`config.mk`:
```
export PLATFORM = ihp-sg13g2
export DESIGN_NAME = mt_ctrl
export DESIGN_NICKNAME = d
export VERILOG_FILES = /design/src/rtl/mt_ctrl.sv
export SDC_FILE = /design/constraint.sdc
export NUM_CORES = 1
export LEC_CHECK = 0
export BUFFER_PORTS_ARGS = -buffer_cell sg13g2_buf_1
export CAP_MARGIN = 10
export CORE_MARGIN = 20
export CORE_UTILIZATION = 40
export CTS_BUF_LIST = sg13g2_buf_4 sg13g2_buf_8
export CTS_CLUSTER_SIZE = 4
export DETAILED_ROUTE_END_ITERATION = 10
export GPL_ROUTABILITY_DRIVEN = 0
export PLACE_DENSITY_LB_ADDON = 0.08
export SYNTH_ARGS = -nofsm -noshare
export SYNTH_HDL_FRONTEND = slang
export SYNTH_SLANG_ARGS = --single-unit
```
`constraint.sdc`:
```
create_clock -name clk -period 3.35 [get_ports clk]
set_input_delay 0.1675 -clock clk [delete_from_list [all_inputs] [get_ports clk]]
set_output_delay 0.1675 -clock clk [all_outputs]
set_load 0.005 [all_outputs]
```
`src/rtl/mt_ctrl.sv`:
```
// MT19937 sequencer: seeds, twists in place and streams tempered words from an external 624x32 state memory.
// Optional MT_AUTO_SEED_EN: seed with DEFAULT_SEED on the first cycle after reset, no handshake needed.
module mt_ctrl #(
  parameter int          N            = 624,
  parameter int          M            = 397,
  parameter logic [31:0] DEFAULT_SEED = 32'd5489
) (
  input  logic        clk,
  input  logic        rst,
  input  logic        seed_valid,
  output logic        seed_ready,
  input  logic [31:0] seed,
  output logic        out_valid,
  input  logic        out_ready,
  output logic [31:0] out_data,
  output logic        busy,
  output logic        write_en_seed,
  output logic [9:0]  write_addr_seed,
  output logic [31:0] write_data_seed,
  output logic        write_en_twist,
  output logic [9:0]  write_addr_twist,
  output logic [31:0] write_data_twist,
  output logic [9:0]  read_addr1,
  output logic [9:0]  read_addr2,
  output logic [9:0]  read_addr3,
  input  logic [31:0] read_data1,
  input  logic [31:0] read_data2,
  input  logic [31:0] read_data3
);

  localparam int            AW      = 10;
  localparam logic [AW-1:0] LAST    = AW'(N - 1);
  localparam logic [AW-1:0] END_IDX = AW'(N);
  localparam logic [31:0]   MAG     = 32'h9908B0DF;

`ifdef MT_AUTO_SEED_EN
  localparam logic AUTO_SEED = 1'b1;
`else
  localparam logic AUTO_SEED = 1'b0;
`endif

  typedef enum logic [1:0] {S_IDLE, S_SEED, S_TWIST, S_OUTPUT} state_t;

  state_t        state_q, state_d;
  logic [AW-1:0] idx_q, idx_d;
  logic [31:0]   prev_q, prev_d;
  logic [31:0]   out_data_q, out_data_d;
  logic          out_valid_q, out_valid_d;
  logic          auto_q, auto_d;

  logic          seed_fire;
  logic [31:0]   seed_next;
  logic [31:0]   twist_y;
  logic [AW-1:0] addr_p1, addr_pm;
  logic [AW:0]   sum_pm;
  logic          unused_msb;

  function automatic logic [31:0] temper(input logic [31:0] x);
    logic [31:0] y;
    y = x;
    y = y ^ (y >> 11);
    y = y ^ ((y << 7) & 32'h9D2C5680);
    y = y ^ ((y << 15) & 32'hEFC60000);
    y = y ^ (y >> 18);
    return y;
  endfunction

  assign seed_ready = (state_q == S_IDLE) || (state_q == S_OUTPUT);
  assign busy       = (state_q == S_SEED) || (state_q == S_TWIST);
  assign out_valid  = out_valid_q;
  assign out_data   = out_data_q;
  assign seed_fire  = seed_valid && seed_ready;

  // Seeding recurrence runs off the previous word held locally, never the memory.
  assign seed_next  = 32'd1812433253 * (prev_q ^ (prev_q >> 30)) + 32'(idx_q);

  assign addr_p1    = (idx_q == LAST) ? '0 : idx_q + 1'b1;
  assign sum_pm     = {1'b0, idx_q} + (AW+1)'(M);
  assign addr_pm    = (sum_pm >= (AW+1)'(N)) ? AW'(sum_pm - (AW+1)'(N)) : sum_pm[AW-1:0];
  assign twist_y    = {read_data1[31], read_data2[30:0]};
  assign unused_msb = read_data2[31];

  always_comb begin
    state_d          = state_q;
    idx_d            = idx_q;
    prev_d           = prev_q;
    out_valid_d      = out_valid_q;
    out_data_d       = out_data_q;
    auto_d           = 1'b0;
    write_en_seed    = 1'b0;
    write_addr_seed  = '0;
    write_data_seed  = '0;
    write_en_twist   = 1'b0;
    write_addr_twist = '0;
    write_data_twist = '0;
    read_addr1       = '0;
    read_addr2       = '0;
    read_addr3       = '0;

    case (state_q)
      S_IDLE: begin
        if (seed_fire) begin
          state_d = S_SEED;
          idx_d   = '0;
          prev_d  = seed;
        end else if (auto_q) begin
          state_d = S_SEED;
          idx_d   = '0;
          prev_d  = DEFAULT_SEED;
        end
      end

      S_SEED: begin
        write_en_seed   = 1'b1;
        write_addr_seed = idx_q;
        write_data_seed = (idx_q == '0) ? prev_q : seed_next;
        prev_d          = write_data_seed;
        if (idx_q == LAST) begin
          state_d = S_TWIST;
          idx_d   = '0;
        end else begin
          idx_d = idx_q + 1'b1;
        end
      end

      S_TWIST: begin
        read_addr1       = idx_q;
        read_addr2       = addr_p1;
        read_addr3       = addr_pm;
        write_en_twist   = 1'b1;
        write_addr_twist = idx_q;
        write_data_twist = read_data3 ^ (twist_y >> 1) ^ (twist_y[0] ? MAG : 32'h0);
        if (idx_q == LAST) begin
          state_d = S_OUTPUT;
          idx_d   = '0;
        end else begin
          idx_d = idx_q + 1'b1;
        end
      end

      S_OUTPUT: begin
        read_addr1 = (idx_q == END_IDX) ? '0 : idx_q;
        if (seed_fire) begin
          // Reseed drops any word still sitting in the output register.
          state_d     = S_SEED;
          idx_d       = '0;
          prev_d      = seed;
          out_valid_d = 1'b0;
        end else if ((!out_valid_q || out_ready) && (idx_q != END_IDX)) begin
          out_data_d  = temper(read_data1);
          out_valid_d = 1'b1;
          idx_d       = idx_q + 1'b1;
        end else begin
          if (out_ready) out_valid_d = 1'b0;
          // Twist only once the last word has left, so the stream never skips.
          if ((idx_q == END_IDX) && (!out_valid_q || out_ready)) begin
            state_d = S_TWIST;
            idx_d   = '0;
          end
        end
      end

      default: state_d = S_IDLE;
    endcase
  end

  always_ff @(posedge clk or posedge rst) begin
    if (rst) begin
      state_q     <= S_IDLE;
      idx_q       <= '0;
      prev_q      <= '0;
      out_data_q  <= '0;
      out_valid_q <= 1'b0;
      auto_q      <= AUTO_SEED;
    end else begin
      state_q     <= state_d;
      idx_q       <= idx_d;
      prev_q      <= prev_d;
      out_data_q  <= out_data_d;
      out_valid_q <= out_valid_d;
      auto_q      <= auto_d;
    end
  end

endmodule

```
`ihp-sg13g2_excerpts/config.mk`:
```
# Excerpt of ihp-sg13g2/config.mk
# The design's config.mk overrides what is set with ?=.
export DONT_USE_CELLS += \
sg13g2_lgcp_1 \
sg13g2_sighold \
sg13g2_slgcp_1 \
sg13g2_dfrbp_2
export CORE_MARGIN ?= 17.5
export PLACE_DENSITY ?= 0.65
export MIN_ROUTING_LAYER    ?= Metal2
export MAX_ROUTING_LAYER    ?= Metal5
```
`ihp-sg13g2_excerpts/tech.lef`:
```
# Excerpt of ihp-sg13g2/lef/sg13g2_tech.lef
LAYER Metal2
  TYPE ROUTING ;
  DIRECTION VERTICAL ;
  PITCH 0.48 ;
  WIDTH 0.20 ;
END Metal2
LAYER Metal3
  TYPE ROUTING ;
  DIRECTION HORIZONTAL ;
  PITCH 0.42 ;
  WIDTH 0.20 ;
END Metal3
LAYER Metal4
  TYPE ROUTING ;
  DIRECTION VERTICAL ;
  PITCH 0.48 ;
  WIDTH 0.20 ;
END Metal4
LAYER Metal5
  TYPE ROUTING ;
  DIRECTION HORIZONTAL ;
  PITCH 0.42 ;
  WIDTH 0.20 ;
END Metal5
# Excerpt of ihp-sg13g2/lef/sg13g2_stdcell.lef
SITE CoreSite
  CLASS CORE ;
  SIZE 0.48 BY 3.78 ;
END CoreSite
```
`ihp-sg13g2_excerpts/setRC.tcl`:
```
# Excerpt of ihp-sg13g2/setRC.tcl
# Resistance in kohm and capacitance in pF, per um of wire. Final timing uses extracted values instead.
set_layer_rc -layer Metal2 -resistance 2.53519E-03 -capacitance 1.69121E-04
set_layer_rc -layer Metal3 -resistance 1.54329E-03 -capacitance 1.82832E-04
set_layer_rc -layer Metal4 -resistance 6.31424E-04 -capacitance 1.66454E-04
set_layer_rc -layer Metal5 -resistance 6.84051E-04 -capacitance 8.57431E-05
set_wire_rc -signal -resistance 2.07259E-03 -capacitance 1.73072E-04
set_wire_rc -clock -resistance 2.48603E-03 -capacitance 1.44812E-04
```
`ihp-sg13g2_excerpts/cells.lib`:
```
/* An excerpt, not the whole library; the values are those that the flow read. Cells: for some kinds
   of gate, the type with the most total area after synthesis of the first run. Some cells of the
   worst setup path after synthesis of the first run are included. Some of that path's arcs have
   their delay table, in full. The other tables are samples, cut to their first index points. Other
   cells, attributes and tables are omitted. */
/* ihp-sg13g2/lib/sg13g2_stdcell_typ_1p20V_25C.lib */
library (sg13g2_stdcell_typ_1p20V_25C) {
  delay_model : table_lookup;
  capacitive_load_unit (1,pf);
  leakage_power_unit : "1pW";
  time_unit : "1ns";
  voltage_unit : "1V";
  nom_temperature : 25;
  nom_voltage : 1.2;
  operating_conditions (sg13g2_stdcell_typ_1p20V_25C) {
    process : 1;
    temperature : 25;
    voltage : 1.2;
  }
  power_lut_template (POWER_7x7ds1) {
    variable_1 : input_transition_time;
    variable_2 : total_output_net_capacitance;
  }
  lu_table_template (TIMING_DELAY_7x7ds1) {
    variable_1 : input_net_transition;
    variable_2 : total_output_net_capacitance;
  }
  power_lut_template (passive_POWER_7x1ds1) {
    variable_1 : input_transition_time;
  }
  cell (sg13g2_buf_1) {
    area : 7.2576;
    pin (X) {
      direction : "output";
      function : "A";
      timing () {
        related_pin : "A";
        timing_sense : positive_unate;
        timing_type : combinational;
        cell_rise (TIMING_DELAY_7x7ds1) {
          index_1 ("0.0186, 0.0966, 0.174, 0.3294, 0.6408, 1.263, 2.5074");
          index_2 ("0.001, 0.0234, 0.039, 0.0648, 0.108, 0.18, 0.3");
          values ( \
            "0.0497009, 0.115315, 0.158891, 0.230819, 0.350969, 0.551218, 0.884669", \
            "0.0829743, 0.149228, 0.192875, 0.26469, 0.385024, 0.585176, 0.91895", \
            "0.103788, 0.170779, 0.214343, 0.286279, 0.406452, 0.606907, 0.940268", \
            "0.132908, 0.202704, 0.246186, 0.317797, 0.437829, 0.63809, 0.971759", \
            "0.172056, 0.249008, 0.292117, 0.363637, 0.483223, 0.683356, 1.01661", \
            "0.224761, 0.315172, 0.358203, 0.429152, 0.5489, 0.747993, 1.08054", \
            "0.295565, 0.406667, 0.45348, 0.525325, 0.64542, 0.845755, 1.1786" \
          );
        }
      }
    }
    pin (A) {
      direction : "input";
      capacitance : 0.00226339;
      rise_capacitance : 0.00229273;
      fall_capacitance : 0.00223405;
    }
  }
  cell (sg13g2_dfrbpq_1) {
    area : 48.9888;
    cell_leakage_power : 510.516;
    pin (Q) {
      direction : "output";
      function : "IQ";
    }
    pin (CLK) {
      direction : "input";
      capacitance : 0.00276968;
      rise_capacitance : 0.00296935;
      fall_capacitance : 0.00253673;
      internal_power () {
        rise_power (passive_POWER_7x1ds1) {
          index_1 ("0.0186, 0.0966");
          values ( \
            "0.0110468, 0.0106605" \
          );
        }
      }
    }
    pin (D) {
      direction : "input";
      capacitance : 0.00141962;
      rise_capacitance : 0.00140953;
      fall_capacitance : 0.00142972;
    }
    pin (RESET_B) {
      direction : "input";
      capacitance : 0.00508666;
      rise_capacitance : 0.00509659;
      fall_capacitance : 0.00507838;
    }
    ff (IQ,IQN) {
      clear : "RESET_B'";
      clocked_on : "CLK";
      next_state : "D";
    }
  }
  cell (sg13g2_nand2_1) {
    area : 7.2576;
    cell_leakage_power : 81.2456;
    pin (Y) {
      direction : "output";
      function : "!(A*B)";
    }
    pin (A) {
      direction : "input";
      capacitance : 0.00288593;
      rise_capacitance : 0.00292764;
      fall_capacitance : 0.00284422;
    }
    pin (B) {
      direction : "input";
      capacitance : 0.00297812;
      rise_capacitance : 0.00309603;
      fall_capacitance : 0.0028602;
    }
  }
  cell (sg13g2_nand4_1) {
    area : 10.8864;
    pin (Y) {
      direction : "output";
      function : "!(A*B*C*D)";
      timing () {
        related_pin : "B";
        timing_sense : negative_unate;
        timing_type : combinational;
        cell_fall (TIMING_DELAY_7x7ds1) {
          index_1 ("0.0186, 0.0966, 0.174, 0.3294, 0.6408, 1.263, 2.5074");
          index_2 ("0.001, 0.0234, 0.039, 0.0648, 0.108, 0.18, 0.3");
          values ( \
            "0.0712232, 0.249198, 0.371532, 0.573904, 0.912287, 1.4768, 2.41725", \
            "0.0971045, 0.281225, 0.404159, 0.607289, 0.945852, 1.51009, 2.45048", \
            "0.115536, 0.311595, 0.435433, 0.638403, 0.97753, 1.54208, 2.48256", \
            "0.142168, 0.366828, 0.495835, 0.701153, 1.0408, 1.60588, 2.54714", \
            "0.179651, 0.458491, 0.602686, 0.821321, 1.16821, 1.73442, 2.67545", \
            "0.235331, 0.597597, 0.774187, 1.02576, 1.4034, 1.98936, 2.93715", \
            "0.322433, 0.80121, 1.02814, 1.34115, 1.78887, 2.44142, 3.4374" \
          );
        }
      }
    }
    pin (A) {
      direction : "input";
      capacitance : 0.00287103;
      rise_capacitance : 0.00290247;
      fall_capacitance : 0.00283958;
    }
    pin (B) {
      direction : "input";
      capacitance : 0.00301034;
      rise_capacitance : 0.00310698;
      fall_capacitance : 0.00291369;
    }
    pin (C) {
      direction : "input";
      capacitance : 0.00302907;
      rise_capacitance : 0.00313842;
      fall_capacitance : 0.00291972;
    }
    pin (D) {
      direction : "input";
      capacitance : 0.00299934;
      rise_capacitance : 0.00312127;
      fall_capacitance : 0.00287742;
    }
  }
  cell (sg13g2_o21ai_1) {
    area : 9.072;
    cell_leakage_power : 126.64;
    pin (Y) {
      direction : "output";
      function : "!((A1+A2)*B1)";
    }
    pin (A1) {
      direction : "input";
      capacitance : 0.00337155;
      rise_capacitance : 0.00346418;
      fall_capacitance : 0.00327892;
    }
    pin (A2) {
      direction : "input";
      capacitance : 0.0033406;
      rise_capacitance : 0.00352754;
      fall_capacitance : 0.00315366;
    }
    pin (B1) {
      direction : "input";
      capacitance : 0.00320963;
      rise_capacitance : 0.00329962;
      fall_capacitance : 0.00311964;
    }
  }
  cell (sg13g2_xnor2_1) {
    area : 14.5152;
    cell_leakage_power : 194.767;
    pin (Y) {
      direction : "output";
      function : "!(A^B)";
      internal_power () {
        related_pin : "B";
        rise_power (POWER_7x7ds1) {
          index_1 ("0.0186, 0.0966, 0.174");
          index_2 ("0.001, 0.0234");
          values ( \
            "0.00795466, 0.0079216", \
            "0.00761747, 0.00777512", \
            "0.00762305, 0.00778906" \
          );
        }
      }
    }
    pin (A) {
      direction : "input";
      capacitance : 0.00562179;
      rise_capacitance : 0.00565498;
      fall_capacitance : 0.0055886;
    }
    pin (B) {
      direction : "input";
      capacitance : 0.00508831;
      rise_capacitance : 0.00510961;
      fall_capacitance : 0.00506701;
    }
  }
}
```
# Word level (Yosys, flattened, before mapping)
# Cells that the tools add are included.
# word_totals
regBits	77
out_inout_bits	151
wordCells	81
# classes
addsub	4
multipliers	1
n_lt_le_gt_ge	1
eq_ne	13
mux	31
bitwise	8
n_reduce_logical	18
# op_table
op	count
32-bit 2-to-1 mux	5
10-bit 2-to-1 mux	11
32-bit XOR	3
32-bit case mux with 2 select lines	1
32-bit by 10-bit adder with 32-bit output	1
31-bit by 32-bit multiplier with 32-bit output, first input constant	1
32-bit by 14-bit XOR with 32-bit output	1
32-bit by 2-bit XOR with 32-bit output	1
32-bit by 21-bit XOR with 32-bit output	1
32-bit by 31-bit XOR with 32-bit output	1
10-bit case mux with 3 select lines	1
10-bit equality test, second input constant	2
10-bit case mux with 2 select lines	1
2-bit 2-to-1 mux	6
10-bit by 9-bit adder with 11-bit output, second input constant	1
11-bit by 10-bit greater-or-equal comparator with 1-bit output, second input constant	1
10-bit by 1-bit adder with 10-bit output, second input constant	1
10-bit zero test	1
10-bit != test, second input constant	1
10-bit subtractor, second input constant	1
2-bit case mux with 4 select lines	1
3-bit AND reduction	2
3-bit nonzero test	2
1-bit 2-to-1 mux	5
15 further kinds	24

# Depth between registers and ports, before layout
# Gate-level depths: netlist of the first run.
# depth
ltp_word	7
depth_mapped	30
ltp_nobuf	22

# Worst setup path before layout of the first run
# Ideal clock, no wire load.
# synth_timing
path_kind	register to output
startpoint	register prev_q[1]
endpoint	output write_data_seed[30]
t_arrival_ps	3387
required_time_ps	3182
path_slack_ps	-205
path_stages_with_launch	29
n_path_buf	6
path_cell_list	dfrbpq_1 > buf_1 > xor2_1 > buf_2 > buf_4 > buf_4 > buf_2 > nor2_1 > o21ai_1 > nand4_1 > nor4_1 > o21ai_1 > xnor2_1 > xnor2_1 > a21oi_1 > or3_1 > a221oi_1 > o21ai_1 > or4_1 > a21o_1 > a221oi_1 > nand3b_1 > buf_2 > nand4_1 > a21oi_2 > nand2_2 > a21oi_1 > xnor2_1 > o21ai_1
# synth_via
elab_chain_len	5
# synth_rtl
element	line_no	rtl
from (decl)	46	logic [31:0] prev_q, prev_d;
from (signal assigned)	178	prev_q <= prev_d;
32-bit by 2-bit XOR with 32-bit output	75	assign seed_next = 32'd1812433253 * (prev_q ^ (prev_q >> 30)) + 32'(idx_q);
31-bit by 32-bit multiplier with 32-bit output	75	
32-bit by 10-bit adder with 32-bit output	75	
32-bit 2-to-1 mux	116	write_data_seed = (idx_q == '0) ? prev_q : seed_next;
32-bit 2-to-1 mux	100	case (state_q)
to (decl)	19	output logic [31:0] write_data_seed,
# Every way passes these cells.

# Worst setup path after layout of the first run
# layout_timing
startpoint	register prev_q[9]
endpoint	output write_data_seed[30]
# Same word-level chain as after synthesis.

# The excerpt's cells in the synthesized netlist of the first run
# synth_cell_usage
lib_cell	count	area_um2
xnor2_1	440	6386.7
dfrbpq_1	77	3772.1
o21ai_1	283	2567.4
nand2_1	320	2322.4
buf_1	205	1487.8
nand4_1	23	250.4
types not in the excerpt (29)	1430	14401.2
all cells	2778	31188.0

# Cell delays on the worst setup path before layout of the first run
# Ideal clock, no wire load.
# synth_path_start
path_kind	register to output
launch_clk_at_ns	0.0000
# synth_path_arcs
lib_cell	pins	edges	input_transition_ns	fanout	load_cap_pF	cell_delay_ns
dfrbpq_1	CLK->Q	rise->rise	0.0000	1	0.0023	0.1511
buf_1	A->X	rise->rise	0.0221	4	0.0189	0.1037
xor2_1	B->X	rise->rise	0.0859	1	0.0027	0.1116
buf_2	A->X	rise->rise	0.0538	5	0.0159	0.0959
buf_4	A->X	rise->rise	0.0451	10	0.0336	0.1118
buf_4	A->X	rise->rise	0.0509	10	0.0296	0.1117
buf_2	A->X	rise->rise	0.0474	10	0.0336	0.1202
nor2_1	A->Y	rise->fall	0.0790	1	0.0033	0.0523
o21ai_1	A1->Y	fall->rise	0.0330	1	0.0031	0.0871
nand4_1	C->Y	rise->fall	0.0702	1	0.0030	0.1125
nor4_1	A->Y	fall->rise	0.0753	1	0.0035	0.1636
o21ai_1	A1->Y	rise->fall	0.1227	1	0.0051	0.0984
[... 5 more ...]	--	--	--	--	--	--
o21ai_1	A2->Y	rise->fall	0.1830	2	0.0052	0.0994
or4_1	D->X	fall->fall	0.0677	2	0.0056	0.1747
a21o_1	A1->X	fall->fall	0.0503	2	0.0055	0.1170
a221oi_1	B1->Y	fall->rise	0.0355	3	0.0083	0.1668
nand3b_1	A_N->Y	rise->rise	0.1732	1	0.0027	0.1142
buf_2	A->X	rise->rise	0.0381	4	0.0118	0.0820
nand4_1	B->Y	rise->fall	0.0366	3	0.0110	0.1571
a21oi_2	A1->Y	fall->rise	0.1584	3	0.0171	0.1321
nand2_2	A->Y	rise->fall	0.1002	2	0.0061	0.0629
a21oi_1	A2->Y	fall->rise	0.0454	1	0.0051	0.0890
xnor2_1	B->Y	rise->rise	0.0717	1	0.0035	0.0977
o21ai_1	A2->Y	rise->fall	0.0683	1	0.0050	0.0723
# synth_capture
t_arrival_ns	3.3875
required_time_ns	3.1825
path_slack_ns	-0.2050

==> impl_results.rst, run 1 <==
.. list-table::
   :header-rows: 1

   * - Metric
     - Value
   * - Leading cell types in the layout, fill and taps excluded
     - sg13g2_buf_1 (1,223), sg13g2_xnor2_1 (440), sg13g2_nand2_1 (309)
   * - CTS Root Cell
     - sg13g2_buf_8
   * - Endpoints failing hold
     - 0
   * - Pins over their fanout limit
     - 1
   * - Fin crit share
     - 129%
   * - Total number of clock tree sinks
     - 77
   * - Routed length on Metal4
     - 5040 um
   * - Layout-stage area growth over the synthesis result
     - 30.2%
   * - Startpoint-to-endpoint class of the critical path
     - flop to primary output
   * - Count of hold buffers inserted by post-cts repair
     - 0
   * - H-tree levels
     - 4
   * - Layout cell share with drive strength beyond 1
     - 7.27%
   * - Total length of routed Metal3 wires
     - 44,000 um
   * - Final net count
     - 4,037
   * - Number of clock buffers inserted by TritonCTS
     - 17
   * - Arrival @ worst endpoint
     - 4.15 ns
   * - Setup TNS
     - -19.50 ns
   * - Syn Area/Cell
     - 11.2 um2
   * - Via count of the first global-routing pass
     - 21,700
   * - Number of nets with antenna violations after detailed routing
     - 0
   * - Wire length on Metal2
     - 46,900 um
   * - Biggest area contributors in the synthesized netlist
     - sg13g2_xnor2_1 (20%), sg13g2_dfrbpq_1 (12%), sg13g2_o21ai_1 (8.2%), sg13g2_nand2_1 (7.4%), sg13g2_xor2_1 (6.7%)
   * - Average wire length per cell after detail routing
     - 24.6 um
   * - Floorplan die area
     - 0.102 mm2
   * - Worst path max stage delay
     - 0.24 ns
   * - Violated checks
     - max-fanout violations, negative setup slack
   * - Fmax
     - 231 MHz
   * - Global routing usage summed across all routing layers
     - 12.0%
   * - Most area-hungry cell type in the Yosys netlist
     - sg13g2_xnor2_1
   * - Number of buffers on the longest clock path
     - 2
   * - Number of warnings reported in the yosys synthesis log
     - 1
   * - Initial antenna violation count
     - 0
   * - Cell area after synthesis
     - 0.0312 mm2
   * - Die height
     - 319 um
   * - Path class of the lowest-slack min-delay path
     - primary input to flop
   * - Min cycle time layout
     - 4.32 ns
   * - Number of vias in the routed layout
     - 22,300
   * - Final HPWL from detailed placement
     - 82,500 um
   * - Count of buffer and inverter cells on the critical path
     - 8
   * - DRC violation total after the first TritonRoute iteration
     - 1,232
   * - Wire length reported by the detailed router
     - 96,000 um
   * - Maximum number of pins on one net before global-route repair
     - 17
   * - Instance count of the mapped netlist
     - 2,778
   * - Seq/Total Area, Yosys
     - 12.1%
   * - Setup-failing EPs final
     - 34
   * - Tap Cells
     - 0
   * - Worst-Skew Late Latency
     - 0.25 ns
   * - Most common library cell in the layout ignoring fill and taps
     - sg13g2_buf_1
   * - Die Width
     - 319 um
   * - Post-DP Area
     - 0.0388 mm2
   * - Register bit total from synthesis
     - 77
   * - Outcome
     - finished, violations left
   * - Required @ worst endpoint
     - 3.18 ns
   * - Distinct cell type count after synthesis
     - 35
   * - Antenna Diode Count
     - 0
   * - Count of input and output buffers
     - 281
   * - Placement row count
     - 73
   * - Max-slew violation total from the final report
     - 0
   * - Category of cells accounting for the largest share of critical-path delay
     - compound AO/OA/AOI/OAI gates
   * - Clock transition time at the flip-flop clock pins of the worst setup and hold paths
     - 0.03 ns
   * - Most frequent cell on the critical path
     - sg13g2_buf_2
   * - Initial standard-cell utilization of the core
     - 40.5%
   * - Unrepaired setup endpoints after global routing
     - yes
   * - Worst-margin pin slew
     - 0.509 ns
   * - DRC violation count after routing
     - 0
   * - Crit-path slowest cell
     - sg13g2_or4_1
   * - Post-DR vias/cell
     - 5.71
   * - Fill count
     - 4,882
   * - Worst-path fanout max
     - 8
   * - Max-slew headroom
     - 79.7%
   * - Capturing element type of the critical path
     - primary output
   * - Max-cap violations
     - 0
   * - Sum of overflow across all layers after global routing
     - 0
   * - Worst Clk Skew
     - 0.0143 ns
   * - Clock tree from TritonCTS
     - built
   * - Non-Filler Cell Area, Final
     - 0.0406 mm2
   * - DRT Pass-1 Iters
     - 7
   * - Setup slack after layout
     - -0.970 ns
   * - Kind of launch point of the worst setup path
     - flop
   * - Number of nets produced by synthesis
     - 2,910
   * - Wire length of the first global-routing pass
     - 145,000 um
   * - Area of the placeable core
     - 0.0770 mm2
   * - Top-Level Pins
     - 283
   * - Most common flop cell mapped by yosys
     - sg13g2_dfrbpq_1
   * - Area share of the largest cell type after synthesis
     - 20.5%
   * - Worst hold slack
     - 0.121 ns
==> synth_stat cells (all sizes together), types with 32 or more instances <==
cell type and instances:
xnor2 440, nand2 321, nor2 283, o21ai 283
buf 282, a21oi 231, xor2 145, nand3 88
and2 85, dfrbpq 77, nand2b 72, inv 58
nor3 58, a21o 56, nor2b 53, a22oi 41
mux2 41, a221oi 40, or2 32
==> layout make-up <==
cell class	count	area [um2]	share of cell area, %
multi-input cells	2361	25100	61.8
repair buffers	1390	11000	27.1
flip-flops and latches	77	3790	9.34
clock buffers	17	401	0.988
inverters	58	319	0.787
clock inverters	3	16.3	0.0402
==> logic make-up after synthesis <==
logic type / synth area share, %
compound gates: 20.6
xor+xnor: 27.2
buf+inv: 8.72
flops: 12.1
mux: 2.39
simple gates: 29.0
==> per-stage QoR <==
step           utilization (%)  setup slack (ns)  instances
3_5_place_dp              50.5            -0.957       3802
2_1_floorplan                -            -0.177       2778
4_1_cts                   52.2             -1.04       3899
6_report                  52.8            -0.970       3906
3_3_place_gp              50.5            -0.871       3802
5_1_grt                   52.8             -1.40       3906
==> per-layer routing <==
| layer | vias up | part of all wire [%] | GRT usage (%) |
|---|---|---|---|
| Metal1 | 11500 | - | - |
| Metal2 | 10100 | 49 | 28.2 |
| Metal3 | 703 | 46 | 19.9 |
| Metal5 | - | 0.043 | 0 |
| Metal4 | 14 | 5.3 | 0.857 |
==> sequential cells by signal, indices dropped and copies added (netlist names) <==
register / cells
out_valid: 1
out_data: 32
idx_q: 10
prev_q: 32
state_q: 2
==> timing repair <==
| action | CTS | global route |
|---|---|---|
| resized for setup | 67 | 92 |
| setup buffers | 78 | 39 |
| hold endpoints to repair | 0 | 0 |
| setup endpoints to repair | 37 | 42 |
| pin swaps | 68 | 92 |
==> path summary, 6_finish.rpt <==
path                         startpoint             endpoint  slack (ns)  depth (start not counted)
max                           prev_q[9]  write_data_seed[30]       -0.97                         30
min                            seed[17]           prev_q[17]        0.12                          3
max reg2reg                   prev_q[9]           prev_q[29]       -0.72                         31
min reg2reg                out_data[27]         out_data[27]        0.28                          2
max in group asynchronous           rst            prev_q[9]        2.39                          4
min in group asynchronous           rst         out_data[17]        0.35                          2
==> worst register-to-register path, delay by kind of cell, from the launching register on <==
kind	cells	stage delay [ns]
buffers and inverters	10	1.14
AO/OA/AOI/OAI	8	0.92
AND/OR/NAND/NOR	8	0.82
XOR/XNOR	4	0.65
multiplexers	1	0.21
flip-flops	1	0.20
Power of run 1 is not shown: default switching activity piles up to over one toggle a cycle in this logic, so the estimate is an artifact.
==> run 2, diff against run 1 <==
--- a/config.mk
+++ b/config.mk
@@ -7,13 +7,14 @@
 export LEC_CHECK = 0
 export BUFFER_PORTS_ARGS = -buffer_cell sg13g2_buf_1
 export CAP_MARGIN = 10
-export CORE_MARGIN = 20
+export CORE_MARGIN = 35
 export CORE_UTILIZATION = 40
 export CTS_BUF_LIST = sg13g2_buf_4 sg13g2_buf_8
 export CTS_CLUSTER_SIZE = 4
 export DETAILED_ROUTE_END_ITERATION = 10
 export GPL_ROUTABILITY_DRIVEN = 0
 export PLACE_DENSITY_LB_ADDON = 0.08
+export RECOVER_POWER = 25
 export SYNTH_ARGS = -nofsm -noshare
 export SYNTH_HDL_FRONTEND = slang
 export SYNTH_SLANG_ARGS = --single-unit
==> run 2 against run 1 <==
- the run still ends with max-fanout violations, negative setup slack unresolved
- design area fell by 1.0%
- hold slack gained 0.0032 ns
- setup slack got worse by 0.12 ns
- core utilization fell by 0.54 points
- routed wire length increased by 3.9%
- via count down 0.91%
- largest cell class unchanged
- global-route usage shrank 1.7 points
- clock skew about the same
- clock-buffer cell count unchanged
- final cell count shrank 0.82%
- sequential cell count stayed put
- non-clock buffer count fell by 32
- critical path type unchanged
==> impl_results.rst, run 2 (synthesis gave the netlist of run 1 again) <==
.. list-table::
   :header-rows: 1

   * - Metric
     - Value
   * - Worst path max stage delay
     - 0.23 ns (about the same)
   * - Startpoint-to-endpoint class of the critical path
     - flop to primary output
   * - Clock transition time at the flip-flop clock pins of the worst setup and hold paths
     - 0.04 ns (about the same)
   * - Pins over their fanout limit
     - 1 (unchanged)
   * - R2r worst-path depth
     - 28 (-9.7%)
   * - Fmax
     - 225 MHz (-2.6%)
   * - Setup-failing EPs final
     - 35 (+2.9%)
   * - DRC violation total after the first TritonRoute iteration
     - 1,254 (+1.8%)
   * - Layout-stage area growth over the synthesis result
     - 28.8%
   * - Wire length on Metal2
     - 47,800 um (+1.9%)
   * - Worst-Skew Late Latency
     - 0.24 ns (about the same)
   * - Number of buffers on the longest clock path
     - 2 (unchanged)
   * - Post-DR vias/cell
     - 5.71 (about the same)
   * - Multi-input combinational cell area
     - 0.0250 mm2 (-0.25%)
   * - CTS Root Cell
     - sg13g2_buf_8
   * - Number of cells traversed by the worst hold path
     - 3 (unchanged)
   * - Max-slew violation total from the final report
     - 0 (unchanged)
   * - Antenna Diode Count
     - 0 (unchanged)
   * - Global routing usage summed across all routing layers
     - 10.4% (-1.7 points)
   * - Average wire length per cell after detail routing
     - 25.7 um (+4.8%)
   * - Wire length reported by the detailed router
     - 99,700 um (+3.9%)
   * - Internal reg-to-reg setup slack
     - -0.80 ns (-0.08 ns)
   * - DRT Pass-1 Iters
     - 5 (-2)
   * - Initial antenna violation count
     - 0 (unchanged)
   * - Worst hold slack
     - 0.125 ns (+0.00317 ns)
   * - Most common library cell in the layout ignoring fill and taps
     - sg13g2_buf_1
   * - Most frequent cell on the critical path
     - sg13g2_buf_2
   * - CP Launch Point
     - prev_q[5]
   * - Arrival @ worst endpoint
     - 4.27 ns (+0.12 ns)
   * - Endpoint with the worst hold slack
     - prev_q[20]
   * - Count of buffer and inverter cells on the critical path
     - 5 (-3)
   * - Leading cell types in the layout, fill and taps excluded
     - sg13g2_buf_1 (1,199), sg13g2_xnor2_1 (440), sg13g2_nand2_1 (310)
   * - Endpoints failing hold
     - 0 (unchanged)
   * - Violated checks
     - max-fanout violations, negative setup slack
   * - Clock tree from TritonCTS
     - built
   * - Final net count
     - 4,005 (-0.79%)
   * - Wire length of the first global-routing pass
     - 149,000 um (+2.4%)
   * - Critical register-to-register path startpoint
     - prev_q[5]
   * - Total number of clock tree sinks
     - 77 (unchanged)
   * - Category of cells accounting for the largest share of critical-path delay
     - compound AO/OA/AOI/OAI gates
   * - Total stage count of the critical path
     - 27 (-10%)
   * - Top-Level Pins
     - 283 (unchanged)
   * - Die Width
     - 349 um (+9.4%)
   * - DRC violation count after routing
     - 0 (unchanged)
   * - Initial standard-cell utilization of the core
     - 40.5% (unchanged)
   * - Worst-path fanout max
     - 4 (-4)
   * - Crit-path slowest cell
     - sg13g2_a221oi_1
   * - Setup slack after layout
     - -1.09 ns (-0.116 ns)
   * - Number of vias in the routed layout
     - 22,100 (-0.91%)
   * - Combined flip-flop and latch cell area
     - 0.00379 mm2 (about the same)
   * - Final HPWL from detailed placement
     - 87,100 um (+5.5%)
   * - Area of the placeable core
     - 0.0770 mm2 (unchanged)
   * - Placement row count
     - 73 (unchanged)
   * - Count of hold buffers inserted by post-cts repair
     - 0 (unchanged)
   * - Kind of launch point of the worst setup path
     - flop
   * - Die height
     - 349 um (+9.4%)
   * - Worst Hold Launch
     - seed[20]
   * - Fill count
     - 4,808 (-1.5%)
   * - Required @ worst endpoint
     - 3.18 ns (about the same)
   * - Final non-filler cell total
     - 3,874 (-0.82%)
   * - H-tree levels
     - 4 (unchanged)
   * - Sum of overflow across all layers after global routing
     - 0 (unchanged)
   * - Max-cap violations
     - 0 (unchanged)
   * - Outcome
     - finished, violations left
   * - Number of nets with antenna violations after detailed routing
     - 0 (unchanged)
   * - Min cycle time layout
     - 4.44 ns (+0.116 ns)
   * - Count of input and output buffers
     - 281 (unchanged)
   * - FF-to-FF End
     - prev_q[28]
   * - Maximum number of pins on one net before global-route repair
     - 17 (unchanged)
   * - Worst Clk Skew
     - 0.0142 ns (-0.0000937 ns)
   * - Floorplan die area
     - 0.122 mm2 (+20%)
   * - Tap Cells
     - 0 (unchanged)
   * - Fin crit share
     - 132% (+3.5 points)
   * - Capturing element type of the critical path
     - primary output
   * - Routed length on Metal4
     - 4590 um (-8.9%)
   * - Total length of routed Metal3 wires
     - 47,300 um (+7.6%)
   * - Dpl cells
     - 3,812 (+0.26%)
   * - Max-slew headroom
     - 82.1% (+2.4 points)
   * - Layout cell share with drive strength beyond 1
     - 6.71% (-0.56 points)
   * - Number of clock buffers inserted by TritonCTS
     - 17 (unchanged)
   * - Via count of the first global-routing pass
     - 21,600 (-0.17%)
   * - Unrepaired setup endpoints after global routing
     - yes
   * - Worst-margin pin slew
     - 0.448 ns (-0.0606 ns)
   * - Path class of the lowest-slack min-delay path
     - primary input to flop
## run 2: worst max-delay path by stage
stage | slack [ns] | to
after floorplan | -0.18 | write_data_seed[30]
after global placement | -0.90 | write_data_seed[27]
after detailed placement | -0.91 | write_data_seed[30]
after CTS | -1.11 | write_data_seed[30]
after global routing | -1.50 | write_data_seed[30]
final | -1.09 | write_data_seed[30]
## run 2: final cells by class
cell class / count / area share [%]
Multi-Input combinational cell: 2361 / 62.2
Inverter: 58 / 0.795
Clock buffer: 17 / 0.998
Timing Repair Buffer: 1358 / 26.5
Clock inverter: 3 / 0.0406
Sequential cell: 77 / 9.43
## run 2: worst register-to-register path: cells and delay by family, from the launching register on
kind / cells / stage delay [ns]
muxes: 1 / 0.11
AOI/OAI and AO/OA: 11 / 1.53
buffers and inverters: 6 / 0.66
xor gates and xnor gates: 5 / 0.73
DFF: 1 / 0.19
and+or+nand+nor: 5 / 0.82
## run 2: layer usage
layer / vias up / share of wire, % / track usage, %
Metal5: - / 0.017 / 0
Metal4: 3 / 4.6 / 0.323
Metal3: 635 / 47 / 17.9
Metal2: 10000 / 48 / 23.7
Metal1: 11400 / - / -
## run 2: stage by stage
| stage | instance area (um2) | setup TNS [ns] | util, % | setup slack (ns) |
|---|---|---|---|---|
| 3_3_place_gp | 39000 | -20.07 | 50.7 | -0.895 |
| 5_1_grt | 40200 | -34.80 | 52.2 | -1.50 |
| 4_1_cts | 39700 | -20.51 | 51.5 | -1.11 |
| 2_1_floorplan | 31200 | -1.27 | - | -0.177 |
| 6_report | 40200 | -20.15 | 52.2 | -1.09 |
| 3_5_place_dp | 39000 | -20.67 | 50.7 | -0.906 |
## run 2: what timing repair did
| item | in CTS | in global routing |
|---|---|---|
| setup buffers | 9 | 36 |
| setup endpoints to repair | 37 | 40 |
| pin swaps | 28 | 64 |
| gates resized for setup | 46 | 69 |
| cloned | 0 | 0 |
Power of run 2 is left out for the same reason.
==> run 3, diff against run 2 <==
--- a/config.mk
+++ b/config.mk
@@ -7,8 +7,8 @@
 export LEC_CHECK = 0
 export BUFFER_PORTS_ARGS = -buffer_cell sg13g2_buf_1
 export CAP_MARGIN = 10
-export CORE_MARGIN = 35
-export CORE_UTILIZATION = 40
+export CORE_MARGIN = 17
+export CORE_UTILIZATION = 36
 export CTS_BUF_LIST = sg13g2_buf_4 sg13g2_buf_8
 export CTS_CLUSTER_SIZE = 4
 export DETAILED_ROUTE_END_ITERATION = 10
==> constraint.sdc (replaced) <==
create_clock -name clk -period 3.35 [get_ports clk]
set_input_delay 1.005 -clock clk [delete_from_list [all_inputs] [get_ports clk]]
set_output_delay 1.005 -clock clk [all_outputs]
set_load 0.005 [all_outputs]
==> run 3 against run 2 <==
- the flow still finishes with violations (max-fanout violations, negative setup slack)
- sequential cell count unchanged
- die area down 12%
- clock skew up 0.0020 ns
- via count grew 1.7%
- sequential share of layout area down 0.36 points
- critical endpoint unchanged
==> impl_results.rst, run 3 (synthesis gave the netlist of run 1 again) <==
.. list-table::
   :header-rows: 1

   * - Metric
     - Value
   * - Post-DP Area
     - 0.0396 mm2 (+1.5%)
   * - Clock tree from TritonCTS
     - built
   * - Wire length on Metal2
     - 49,000 um (+2.5%)
   * - Wire length reported by the detailed router
     - 97,900 um (-1.9%)
   * - DRC violation total after the first TritonRoute iteration
     - 1,408 (+12%)
   * - Worst-Skew Late Latency
     - 0.25 ns (about the same)
   * - Endpoints failing hold
     - 0 (unchanged)
   * - Min cycle time layout
     - 5.21 ns (+0.772 ns)
   * - Top-Level Pins
     - 283 (unchanged)
   * - Final HPWL from detailed placement
     - 84,000 um (-3.6%)
   * - Arrival @ worst endpoint
     - 4.20 ns (-0.07 ns)
   * - DRT Pass-1 Iters
     - 5 (unchanged)
   * - Max-slew violation total from the final report
     - 0 (unchanged)
   * - Fmax
     - 192 MHz (-15%)
   * - Placement row count
     - 77 (+5.5%)
   * - Initial standard-cell utilization of the core
     - 36.5% (-4.1 points)
   * - Required @ worst endpoint
     - 2.34 ns (-0.84 ns)
   * - Worst path max stage delay
     - 0.21 ns (-0.02 ns)
   * - Post-DR vias/cell
     - 5.58 (-2.2%)
   * - Sum of overflow across all layers after global routing
     - 0 (unchanged)
   * - Worst Clk Skew
     - 0.0162 ns (+0.00200 ns)
   * - Die Width
     - 328 um (-6.0%)
   * - Fin crit share
     - 155% (+23 points)
   * - Via count of the first global-routing pass
     - 22,200 (+2.6%)
   * - Die height
     - 328 um (-6.0%)
   * - Setup TNS
     - -39.06 ns (-18.92 ns)
   * - Violated checks
     - max-fanout violations, negative setup slack
   * - Worst Hold Launch
     - out_data[11]
   * - CTS Root Cell
     - sg13g2_buf_8
   * - Leading cell types in the layout, fill and taps excluded
     - sg13g2_buf_1 (1,304), sg13g2_xnor2_1 (440), sg13g2_nand2_1 (306)
   * - Max-cap violations
     - 0 (unchanged)
   * - Average wire length per cell after detail routing
     - 24.3 um (-5.7%)
   * - Non-Filler Cell Area, Final
     - 0.0418 mm2 (+4.1%)
   * - Clock transition time at the flip-flop clock pins of the worst setup and hold paths
     - 0.03 ns (about the same)
   * - Maximum number of pins on one net before global-route repair
     - 17 (unchanged)
   * - Floorplan die area
     - 0.108 mm2 (-12%)
   * - Number of nets with antenna violations after detailed routing
     - 0 (unchanged)
   * - Setup-failing EPs final
     - 43 (+23%)
   * - Unrepaired setup endpoints after global routing
     - yes
   * - Most common library cell in the layout ignoring fill and taps
     - sg13g2_buf_1
   * - Number of clock buffers inserted by TritonCTS
     - 17 (unchanged)
   * - Outcome
     - finished, violations left
   * - Antenna Diode Count
     - 0 (unchanged)
   * - Pins over their fanout limit
     - 1 (unchanged)
   * - Number of cells traversed by the worst hold path
     - 2 (-1)
   * - DRC violation count after routing
     - 0 (unchanged)
   * - Initial antenna violation count
     - 0 (unchanged)
   * - Worst-margin pin slew
     - 0.408 ns (-0.0406 ns)
   * - Number of vias in the routed layout
     - 22,500 (+1.7%)
   * - Worst-path fanout max
     - 4 (unchanged)
   * - Setup slack after layout
     - -1.86 ns (-0.772 ns)
   * - Capturing element type of the critical path
     - primary output
   * - Share of the core filled with cells
     - 48.9% (-3.3 points)
   * - H-tree levels
     - 4 (unchanged)
   * - Tap Cells
     - 0 (unchanged)
   * - Kind of launch point of the worst setup path
     - flop
   * - Max-slew headroom
     - 83.7% (+1.6 points)
   * - Final net count
     - 4,162 (+3.9%)
   * - Layout cell share with drive strength beyond 1
     - 8.63% (+1.9 points)
   * - Total length of routed Metal3 wires
     - 44,600 um (-5.7%)
   * - FF-to-FF End
     - prev_q[30]
   * - Path class of the lowest-slack min-delay path
     - flop to flop
   * - Total number of clock tree sinks
     - 77 (unchanged)
   * - Count of input and output buffers
     - 281 (unchanged)
   * - Critical register-to-register path startpoint
     - prev_q[5]
   * - Global routing usage summed across all routing layers
     - 11.6% (+1.2 points)
   * - Layout-stage area growth over the synthesis result
     - 34.1%
   * - Number of buffers on the longest clock path
     - 2 (unchanged)
   * - Internal reg-to-reg setup slack
     - -0.82 ns (-0.02 ns)
   * - Area of the placeable core
     - 0.0855 mm2 (+11%)
   * - Wire length of the first global-routing pass
     - 148,000 um (-0.71%)
   * - Endpoint with the worst hold slack
     - out_data[11]
   * - R2r worst-path depth
     - 32 (+14%)
   * - Crit-path slowest cell
     - sg13g2_xor2_1
   * - Startpoint-to-endpoint class of the critical path
     - flop to primary output
   * - Routed length on Metal4
     - 4220 um (-8.2%)
run 3: area by class of cell:
class	count	area, um2
Clock inverter	3	16.3
Timing Repair Buffer	1515	12100
Clock buffer	17	401
Inverter	58	323
Fill cell	5523	43700
Multi-Input combinational cell	2361	25200
Sequential cell	77	3790
run 3: how the worst max path moves through the flow:
stage                           from                   to  slack, ns  depth (start not counted)
final                      prev_q[5]  write_data_seed[30]      -1.86                         32
after CTS                 prev_q[31]  write_data_seed[28]      -1.87                         29
after detailed placement   prev_q[6]  write_data_seed[29]      -1.77                         28
after floorplan            prev_q[5]  write_data_seed[30]      -1.01                         25
after global placement     prev_q[5]  write_data_seed[30]      -1.73                         27
after global routing       prev_q[5]  write_data_seed[30]      -2.21                         32
run 3: timing repair:
action                                  4_1_cts  5_1_grt
hold buffers                                  0        0
pin swaps                                    91      104
gates resized for setup                     126       73
setup buffers                               112       65
cloned                                        0        0
endpoints found under the setup margin       42       45
run 3: critical path, delay by kind of cell, from the launching register on:
family,cells,cell delay [ns]
compound gates,11,1.22
xor+xnor,5,0.65
buf+inv,10,1.15
flops,1,0.20
mux,1,0.19
simple gates,5,0.59
run 3: per-layer routing:
layer	up-vias	track usage (%)	part of all wire [%]
Metal5	-	0	0.016
Metal4	2	0.437	4.3
Metal3	596	19.1	46
Metal2	10100	27.5	50
Metal1	11700	-	-
run 3: through the flow:
stage	instances	hold WS [ns]	worst slack, ns
finish	4031	0.282	-1.86
global route	4031	0.299	-2.21
CTS	3974	0.287	-1.87
detailed placement	3878	0.277	-1.77
global placement	3877	0.271	-1.73
floorplan	2778	0.270	-1.01
Power of run 3 is left out for the same reason.
